File: src/rtl/toysram_scan_ctl_if.sv
// Host-side control bus of the scan controller: request, chain select, data and status.
interface toysram_scan_ctl_if #(
  parameter int unsigned LEN = 32,
  parameter int unsigned CSW = 1
);
  logic           start;
  logic           abort;
  logic [CSW-1:0] chain_sel;
  logic [LEN-1:0] wdata;
  logic [LEN-1:0] rdata;
  logic           busy;
  logic           done;
  logic           err;

  modport master (
    output start, abort, chain_sel, wdata,
    input  rdata, busy, done, err
  );

  modport slave (
    input  start, abort, chain_sel, wdata,
    output rdata, busy, done, err
  );
endinterface

File: src/rtl/toysram_scan_ctl.sv
// Serial scan controller: shifts wdata into one of NCHAIN scan chains while
// capturing the chain's previous contents into rdata, using a divided scan clock.
module toysram_scan_ctl #(
  parameter int unsigned NCHAIN = 2,
  parameter int unsigned LEN    = 32,
  parameter int unsigned DIV    = 4,
  parameter int unsigned CSW    = (NCHAIN > 1) ? $clog2(NCHAIN) : 1
) (
  input  logic              wb_clk_i,
  input  logic              wb_rst_i,
  toysram_scan_ctl_if.slave bus,
  output logic [NCHAIN-1:0] scan_te,
  output logic [NCHAIN-1:0] scan_clk,
  output logic [NCHAIN-1:0] scan_in,
  input  logic [NCHAIN-1:0] scan_out
);
  localparam int unsigned PW = (DIV > 1) ? $clog2(DIV) : 1;
  localparam int unsigned BW = (LEN > 1) ? $clog2(LEN) : 1;

  typedef enum logic [2:0] {IDLE, SETUP, LOW, HIGH, HOLD, DONE} state_t;

  state_t            state, state_nx;
  logic [PW-1:0]     ph, ph_nx;
  logic [BW-1:0]     bit_cnt, bit_nx;
  logic [LEN-1:0]    sr, sr_nx;
  logic [CSW-1:0]    sel, sel_nx;
  logic [LEN-1:0]    rdata_nx;
  logic              busy_nx, done_nx, err_nx;
  logic [NCHAIN-1:0] te_nx, clk_nx, in_nx, sel_mask, cur_mask;
  logic              ph_last, sel_ok;

  assign ph_last  = (ph == PW'(DIV - 1));
  assign sel_ok   = (32'(bus.chain_sel) < NCHAIN);
  assign cur_mask = NCHAIN'(1) << sel;

  // Next-state, datapath and next-pin values; every pin is registered below.
  always_comb begin
    state_nx = state;
    ph_nx    = ph;
    bit_nx   = bit_cnt;
    sr_nx    = sr;
    sel_nx   = sel;
    rdata_nx = bus.rdata;
    done_nx  = 1'b0;
    err_nx   = 1'b0;
    busy_nx  = 1'b0;
    te_nx    = '0;
    clk_nx   = '0;
    in_nx    = '0;
    sel_mask = '0;

    if (state != IDLE && state != DONE) ph_nx = ph_last ? '0 : ph + PW'(1);

    unique case (state)
      IDLE: begin
        if (bus.start) begin
          if (sel_ok) begin
            state_nx = SETUP;
            sr_nx    = bus.wdata;
            sel_nx   = bus.chain_sel;
            ph_nx    = '0;
            bit_nx   = '0;
          end else begin
            err_nx = 1'b1;
          end
        end
      end
      SETUP: if (ph_last) state_nx = LOW;
      LOW: begin
        // Capture the chain output before scan_clk rises on the same edge.
        if (ph_last) begin
          state_nx          = HIGH;
          sr_nx             = sr >> 1;
          sr_nx[LEN-1]      = |(scan_out & cur_mask);
        end
      end
      HIGH: begin
        if (ph_last) begin
          if (bit_cnt == BW'(LEN - 1)) begin
            state_nx = HOLD;
          end else begin
            state_nx = LOW;
            bit_nx   = bit_cnt + BW'(1);
          end
        end
      end
      HOLD: begin
        if (ph_last) begin
          state_nx = DONE;
          rdata_nx = sr;
          done_nx  = 1'b1;
        end
      end
      DONE:    state_nx = IDLE;
      default: state_nx = IDLE;
    endcase

    if (state != IDLE) begin
      if (bus.start) err_nx = 1'b1;
      if (bus.abort) begin
        state_nx = IDLE;
        ph_nx    = '0;
        bit_nx   = '0;
        rdata_nx = bus.rdata;
        done_nx  = 1'b0;
      end
    end

    sel_mask = NCHAIN'(1) << sel_nx;
    busy_nx  = (state_nx != IDLE);
    if (state_nx inside {SETUP, LOW, HIGH, HOLD}) te_nx = sel_mask;
    if (state_nx == HIGH) clk_nx = sel_mask;
    // scan_in is reloaded only on entry to LOW and held through the following HIGH.
    if (state_nx == LOW && state != LOW) in_nx = sr[0] ? sel_mask : '0;
    else if (state_nx inside {LOW, HIGH}) in_nx = scan_in;
  end

  always_ff @(posedge wb_clk_i) begin
    if (wb_rst_i) begin
      state     <= IDLE;
      ph        <= '0;
      bit_cnt   <= '0;
      sr        <= '0;
      sel       <= '0;
      bus.rdata <= '0;
      bus.busy  <= 1'b0;
      bus.done  <= 1'b0;
      bus.err   <= 1'b0;
      scan_te   <= '0;
      scan_clk  <= '0;
      scan_in   <= '0;
    end else begin
      state     <= state_nx;
      ph        <= ph_nx;
      bit_cnt   <= bit_nx;
      sr        <= sr_nx;
      sel       <= sel_nx;
      bus.rdata <= rdata_nx;
      bus.busy  <= busy_nx;
      bus.done  <= done_nx;
      bus.err   <= err_nx;
      scan_te   <= te_nx;
      scan_clk  <= clk_nx;
      scan_in   <= in_nx;
    end
  end
endmodule

File: src/flat_wrapper.sv
// flat-port wrapper written by rule: the top's interface ports become plain ports
module toysram_scan_ctl_flat 
#(
  parameter int unsigned NCHAIN = 2,
  parameter int unsigned LEN    = 32,
  parameter int unsigned DIV    = 4,
  parameter int unsigned CSW    = (NCHAIN > 1) ? $clog2(NCHAIN) : 1
)
  (wb_clk_i, wb_rst_i, scan_te, scan_clk, scan_in, scan_out, bus_start, bus_abort, bus_chain_sel, bus_wdata, bus_rdata, bus_busy, bus_done, bus_err);
  toysram_scan_ctl_if #(.LEN(LEN), .CSW(CSW)) bus_i ();
  input  logic wb_clk_i;
  input  logic wb_rst_i;
  output logic [NCHAIN-1:0] scan_te;
  output logic [NCHAIN-1:0] scan_clk;
  output logic [NCHAIN-1:0] scan_in;
  input  logic [NCHAIN-1:0] scan_out;
  input wire logic [$bits(bus_i.start)-1:0] bus_start;
  input wire logic [$bits(bus_i.abort)-1:0] bus_abort;
  input wire logic [$bits(bus_i.chain_sel)-1:0] bus_chain_sel;
  input wire logic [$bits(bus_i.wdata)-1:0] bus_wdata;
  output wire logic [$bits(bus_i.rdata)-1:0] bus_rdata;
  output wire logic [$bits(bus_i.busy)-1:0] bus_busy;
  output wire logic [$bits(bus_i.done)-1:0] bus_done;
  output wire logic [$bits(bus_i.err)-1:0] bus_err;
  assign bus_i.start = bus_start;
  assign bus_i.abort = bus_abort;
  assign bus_i.chain_sel = bus_chain_sel;
  assign bus_i.wdata = bus_wdata;
  assign bus_rdata = bus_i.rdata;
  assign bus_busy = bus_i.busy;
  assign bus_done = bus_i.done;
  assign bus_err = bus_i.err;
  toysram_scan_ctl #(.NCHAIN(NCHAIN), .LEN(LEN), .DIV(DIV), .CSW(CSW)) u_core (.wb_clk_i(wb_clk_i), .wb_rst_i(wb_rst_i), .bus(bus_i), .scan_te(scan_te), .scan_clk(scan_clk), .scan_in(scan_in), .scan_out(scan_out));
endmodule
File: config.mk
export PLATFORM = ihp-sg13g2
export DESIGN_NAME = toysram_scan_ctl_flat
export DESIGN_NICKNAME = d
export VERILOG_FILES = /design/src/rtl/toysram_scan_ctl_if.sv /design/src/rtl/toysram_scan_ctl.sv /design/src/flat_wrapper.sv
export SDC_FILE = /design/constraint.sdc
export NUM_CORES = 1
export LEC_CHECK = 0
export ABC_AREA = 1
export BUFFER_PORTS_ARGS = -buffer_cell sg13g2_buf_2
export CAP_MARGIN = 20
export CORE_AREA = 22 22 151 154
export CTS_CLUSTER_SIZE = 6
export DETAILED_ROUTE_END_ITERATION = 6
export DIE_AREA = 0 0 173 176
export PLACE_DENSITY = 0.71
export SLEW_MARGIN = 20
export SYNTH_ARGS = -nofsm -noshare
export SYNTH_HDL_FRONTEND = slang
export SYNTH_SLANG_ARGS = --single-unit
export TNS_END_PERCENT = 1
File: constraint.sdc
create_clock -name wb_clk_i -period 1.3 [get_ports wb_clk_i]
set_input_delay 0.195 -clock wb_clk_i [delete_from_list [all_inputs] [get_ports wb_clk_i]]
set_output_delay 0.195 -clock wb_clk_i [all_outputs]
set_load 0.1 [all_outputs]
Word-level counts from Yosys, hierarchy flattened --
Index checks and enable logic that the tools add are counted.
Word-level totals: flip-flop bits (word level) 84, logic and storage cells 87, output and inout bits 41, input port bits 39
Operators by class: add/sub/neg operators 2, reduce and logical (&&, ||, !) cells 13, equal/unequal tests 16, bitwise gates (word level) 4, mux-type cells 38, shifts and indexed selects 2
Operators by type and width (count):
- 32-bit two-way mux | 6
- 32-bit case mux with 2 select lines | 1
- 5-bit two-way mux | 5
- 3-bit two-way mux | 8
- 2-bit two-way mux | 9
- 3-bit case mux with 5 select lines | 1
- 3-bit by 2-bit == test with 1-bit output, second input constant | 4
- 5-bit case mux with 2 select lines | 1
- 2-bit OR reduction | 4
- 1-bit two-way mux | 7
- 3-bit by 1-bit == test with 1-bit output, second input constant | 2
- 3-bit == test, second input constant | 2
- 3-bit nonzero test | 2
- 5-bit by 1-bit adder with 5-bit output, second input constant | 1
- 5-bit == test, second input constant | 1
- 2-bit by 1-bit != test with 1-bit output, second input constant | 2
- 2-bit != test, second input constant | 2
- 2-bit nonzero test | 2
- 4-bit nonzero test | 1
- 1-bit by 1-bit << shifter with 2-bit output, first input constant | 2
- 3-bit logical NOT | 1
- 3-bit by 2-bit != test with 1-bit output, second input constant | 1
- 3-bit != test, second input constant | 1
- 1-bit NOT | 3
- 5 further kinds | 6

Longest topological paths before layout --
word-level depth 10, depth in mapped cells 11, gate-level depth less buffers 11

Least setup slack after synthesis --
Ideal clock, no wire load.
path kind reg2reg, start register u_core.state[0], end register u_core.scan_in[1], data arrival time 890 ps, setup time 120 ps, path buffers 0, cell stages (with the launch flop) 11, period minus slack after synthesis 1010 ps, data required time 1180 ps, slack 290 ps, cell sequence dfrbpq_1 -> nor2_2 -> nand2_2 -> nor2_2 -> inv_2 -> o21ai_1 -> inv_2 -> nand2_2 -> nor2_2 -> nand2_2 -> nand2_2
On the way: word-level cells in the longest chain between the ends 7, elaborated cells between the ends (all ways) 24, classes of those cells eq/ne (8); shift (1); mux (11); reduce/logical (4)
RTL lines:
- start, declared | RTL line toysram_scan_ctl.sv:22 | state_t state, state_nx;
- start signal, assigned | RTL line toysram_scan_ctl.sv:133 | state <= state_nx;
- 3-bit == test, or another cell as far along | RTL line toysram_scan_ctl.sv:54 | unique case (state)
- 3-bit case mux with 5 select lines | RTL line toysram_scan_ctl.sv:54
- 3-bit two-way mux | RTL line toysram_scan_ctl.sv:100 | if (bus.abort) begin
- 3-bit two-way mux | RTL line toysram_scan_ctl.sv:98 | if (state != IDLE) begin
- 3-bit by 2-bit == test with 1-bit output (on tied branches) | RTL line toysram_scan_ctl.sv:114, toysram_scan_ctl.sv:115
- 2-bit nonzero test / 1-bit logical AND (equally long branches) | RTL line toysram_scan_ctl.sv:115, toysram_scan_ctl.sv:114
- 2-bit by 1-bit != test with 1-bit output (no line) / 2-bit two-way mux (equally long branches)
- end signal, assigned | RTL line toysram_scan_ctl.sv:144 | scan_in <= in_nx;
- end, declared | RTL line toysram_scan_ctl.sv:14 | output logic [NCHAIN-1:0] scan_in,
Parallel ways exist; a longest one is shown, timed or not. A chain may end at the register's enable or synchronous reset.

Worst setup path after layout --
start register u_core.state[1], end register u_core.scan_te[1]
On the way: word-level cells in the longest chain between the ends 8, elaborated cells between the ends (all ways) 23, classes of those cells eq/ne (8); shift (1); mux (9); bitwise (1); reduce/logical (4)
RTL lines:
- 3-bit == test, or another cell as far along | RTL line toysram_scan_ctl.sv:54
- 3-bit case mux with 5 select lines | RTL line toysram_scan_ctl.sv:54
- 3-bit two-way mux | RTL line toysram_scan_ctl.sv:100
- 3-bit two-way mux | RTL line toysram_scan_ctl.sv:98
- 3-bit by 1-bit == test with 1-bit output, or another cell as far along | RTL line toysram_scan_ctl.sv:111 | if (state_nx inside {SETUP, LOW, HIGH, HOLD}) te_nx = sel_mask;
- 4-bit nonzero test | RTL line toysram_scan_ctl.sv:111
- 1-bit NOT (no line)
- 2-bit OR reduction (no line)
- end signal, assigned | RTL line toysram_scan_ctl.sv:142 | scan_te <= te_nx;
- end, declared | RTL line toysram_scan_ctl.sv:12 | output logic [NCHAIN-1:0] scan_te,
Parallel ways exist; a longest one is shown, timed or not.

==> results.py <==
metrics = {
    "floorplanning": {
        "die_area_mm2": 0.03045,
        "core-area_mm2": 0.01653,
        "die_h_um": 176,
        "io_pins": 80,
        "std_cell_rows": 34,
        "start_util": 0.4391,
        "die_x_um": 173,
        "tap_cells": 0,
    },
    "cells_and_area": {
        "diodes": 0,
        "area_growth_pct": 26.19,
        "layout_commonest_cell": "buf_2",
        "multi_input_area_mm2": 0.002527,
        "layout_common_cells": "buf_2, dfrbpq_1, tiehi",
        "fin_util": 0.5541,
        "fillCellCount": 938,
        "nets": 689,
        "ff_latch_area_mm2": 0.004115,
        "final_layout_size_suffix_gt1_frac": 0.1970,
    },
    "power_and_ir_drop": {
        "internal_power_w": 0.004685,
        "pwr-share-clk": 0.293,
        "power.share.sequential": 0.652,
        "switchingPower_w": 0.0008974,
        "power_w": 0.005583,
        "power-per-cell-area_mw_per_mm2": 609.5,
        "switching_share": 0.1607,
        "peakVddDrop_mv": 9.367,
        "power_frac_comb": 0.055,
        "power.leakage_nw": 504.8,
    },
    "critical_path": {
        "cp-end-kind": "register",
        "start_kind": "register",
        "path_cells": "inv_1 > nor2_1 > nand2_2 > nor2_1 > nand2_1 > inv_1 > a21oi_1 > nand3_1 > nand2b_2 > nor2_1",
        "setup.worst_path.start": "u_core.state[1]",
        "critical_path.max_fanout": 5,
        "path_buf_inv": 2,
        "critPathMaxStageDelay_ns": 0.21,
        "cpMostUsedCell": "nor2_1",
        "r2r-start": "u_core.state[1]",
        "arrival_ns": 1.42,
        "path_class": "reg2reg",
        "rrSetupSlack_ns": 0.1,
        "critical_path_required_ns": 1.51,
        "worst_path_max_delay_cell": "dfrbpq_1",
        "critPathTopFamily": "simple AND/OR/NAND/NOR gates",
    },
    "logic_synthesis": {
        "synth_area_mm2": 0.007259,
        "synth_comb_area_leader": "compound AO/OA/AOI/OAI gates",
        "synth_xor_area_frac": 0.002000,
        "synth_largest_area_cell": "dfrbpq_1",
        "synth_compound_gate_area_share": 0.1842,
        "synthSimpleGateAreaFrac": 0.1615,
        "synth.ff_latch_count": 84,
        "netlist.area_leader.share": 0.5669,
        "ys.warnings.count": 1,
        "synth.area.mux_share": 0,
        "synth_area_per_cell_um2": 16.06,
        "synth_cell_type_count": 24,
        "netlist_instances": 452,
        "synth_area_leaders": "dfrbpq_1, a21oi_1, o21ai_1",
        "ys_seq_area_frac": 0.5669,
    },
    "global_routing": {
        "overflow": 0,
        "track_usage": 0.06293,
        "grt_pass1_wl_um": 21510,
        "grt_max_degree": 17,
        "grt_antenna_before_repair": 0,
        "grt_pass1_vias": 3407,
    },
    "timing": {
        "drv_slew": 0,
        "rsz0062_at_grt": "no",
        "setup_viol": 0,
        "drv_fanout": 1,
        "worst_slew_pin_slew_ns": 0.2283,
        "relSlewSlack": 0.9089,
        "fin_tns_setup_ns": 0,
        "hold_viol_final": 0,
        "period_minus_slack_ns": 1.203,
        "fin_worst_skew_ns": 0.007835,
        "max_freq_mhz": 831.6,
        "period_share": 0.9250,
    },
    "flow_run": {
        "max_cap_violations": 0,
    },
    "worst_hold_path": {
        "holdCritStartpoint": "wb_rst_i",
        "hold_class": "in2reg",
    },
    "routing": {
        "routed_via_density": 5.118,
        "wl_um": 13830,
        "drc": 0,
        "num_vias": 3378,
        "drt_iter0_drc": 165,
        "wire_per_inst_um": 20.96,
        "antenna_left": 0,
        "drt-pass1-iter-count": 5,
    },
    "clock_tree": {
        "cts_resized": 0,
        "clock_latency_ns": 0.34,
        "clkTransAtPathRegs_ns": 0.04,
        "cts_hold_buf": 0,
        "cts_tree": "done",
        "cts_inserted_buffers": 17,
        "cts_root_buf": "buf_4",
        "clockBufferDepth": 2,
        "htreeDepth": 4,
        "cts_sinks": 84,
        "cts_setup_buffers": 0,
    },
    "place": {
        "io_buffers": 79,
        "place.gp.congestion": 0.5296,
        "dp_hpwl_um": 11170,
    },
    "run_status": {
        "status": "finished with violations",
        "violations": "max-fanout violations",
    },
}
==> registers in the layout (all words and copies together) (netlist names) <==
| register | count |
|---|---|
| u_core.scan_clk | 2 |
| u_core.scan_te | 2 |
| u_core.sr | 32 |
| u_core.sel | 1 |
| u_core.bus.err | 1 |
| u_core.ph | 2 |
| u_core.bus.busy | 1 |
| u_core.bus.done | 1 |
| u_core.state | 3 |
| u_core.scan_in | 2 |
| u_core.bit_cnt | 5 |
| u_core.bus.rdata | 32 |
==> per-stage QoR <==
stage,hold WS (ns),std cells,cell area [um2],worst slack [ns]
2_1_floorplan,0.2761,535,7862,0.2898
3_3_place_gp,0.2870,631,8682,0.09752
3_5_place_dp,0.2894,631,8682,0.05367
4_1_cts,0.02790,660,9139,0.04178
5_1_grt,0.02482,660,9161,0.002957
6_report,0.04431,660,9161,0.09745
==> final timing paths <==
check                                       endpoint  cells past startpoint
worst max register to register     u_core.scan_te[1]                     10
worst max-delay path               u_core.scan_te[1]                     10
worst min-delay path                 u_core.state[0]                      2
worst min register to register  u_core.bus.rdata[27]                      2
==> cells in the mapped netlist <==
cell / number
inv_2: 2
nand2_1: 51
inv_1: 52
buf_1: 8
buf_2: 9
xnor2_1: 1
tiehi: 1
or4_1: 1
and2_1: 2
nor2b_1: 33
dfrbpq_1: 84
nand2b_2: 1
nand3b_1: 1
nor3_1: 7
inv_4: 1
nor2_2: 4
nand3_1: 10
nand2_2: 5
nand2b_1: 5
a21oi_1: 74
o21ai_1: 71
a22oi_1: 2
buf_8: 7
nor2_1: 20
==> kinds of logic (layout without fill, tap and decap cells) <==
group,after synthesis,count (layout)
other cells,1,84
buf+inv,79,204
xor+xnor,1,1
simple gates,140,140
compound gates,147,147
flops,84,84
==> worst reg2reg max path: stages (launching register included) <==
cell,delay [ns]
dfrbpq_1,0.21
inv_1,0.07
nor2_1,0.11
nand2_2,0.12
nor2_1,0.11
nand2_1,0.09
inv_1,0.07
a21oi_1,0.11
nand3_1,0.09
nand2b_2,0.06
nor2_1,0.05
==> final cells by class <==
type                    count  share of cell area
clock inverters            12            0.007130
tie cells                  84             0.06655
multi-input cells         288              0.2759
repair buffers            120              0.1248
inverters                  55             0.03367
flip-flops and latches     84              0.4492
clock buffers              17             0.04278
==> power groups by stage <==
stage	combinational [W]	sequential, W	clock [W]
5_1_grt	0.000343	0.00364	0.00177
3_5_place_dp	0.000301	0.00367	0
6_report	0.000309	0.00364	0.00164
2_1_floorplan	0.000197	0.00368	0
4_1_cts	0.000303	0.00364	0.00169
3_3_place_gp	0.000297	0.00367	0
==> routing by layer <==
metal / up-vias / GRT usage / routed length [um]
Metal5: - / 0 / 0
Metal4: 0 / 0 / 314
Metal2: 1431 / 0.1619 / 7572
Metal3: 77 / 0.09792 / 5947
Metal1: 1870 / - / -
(Power assumes the default switching activity.)
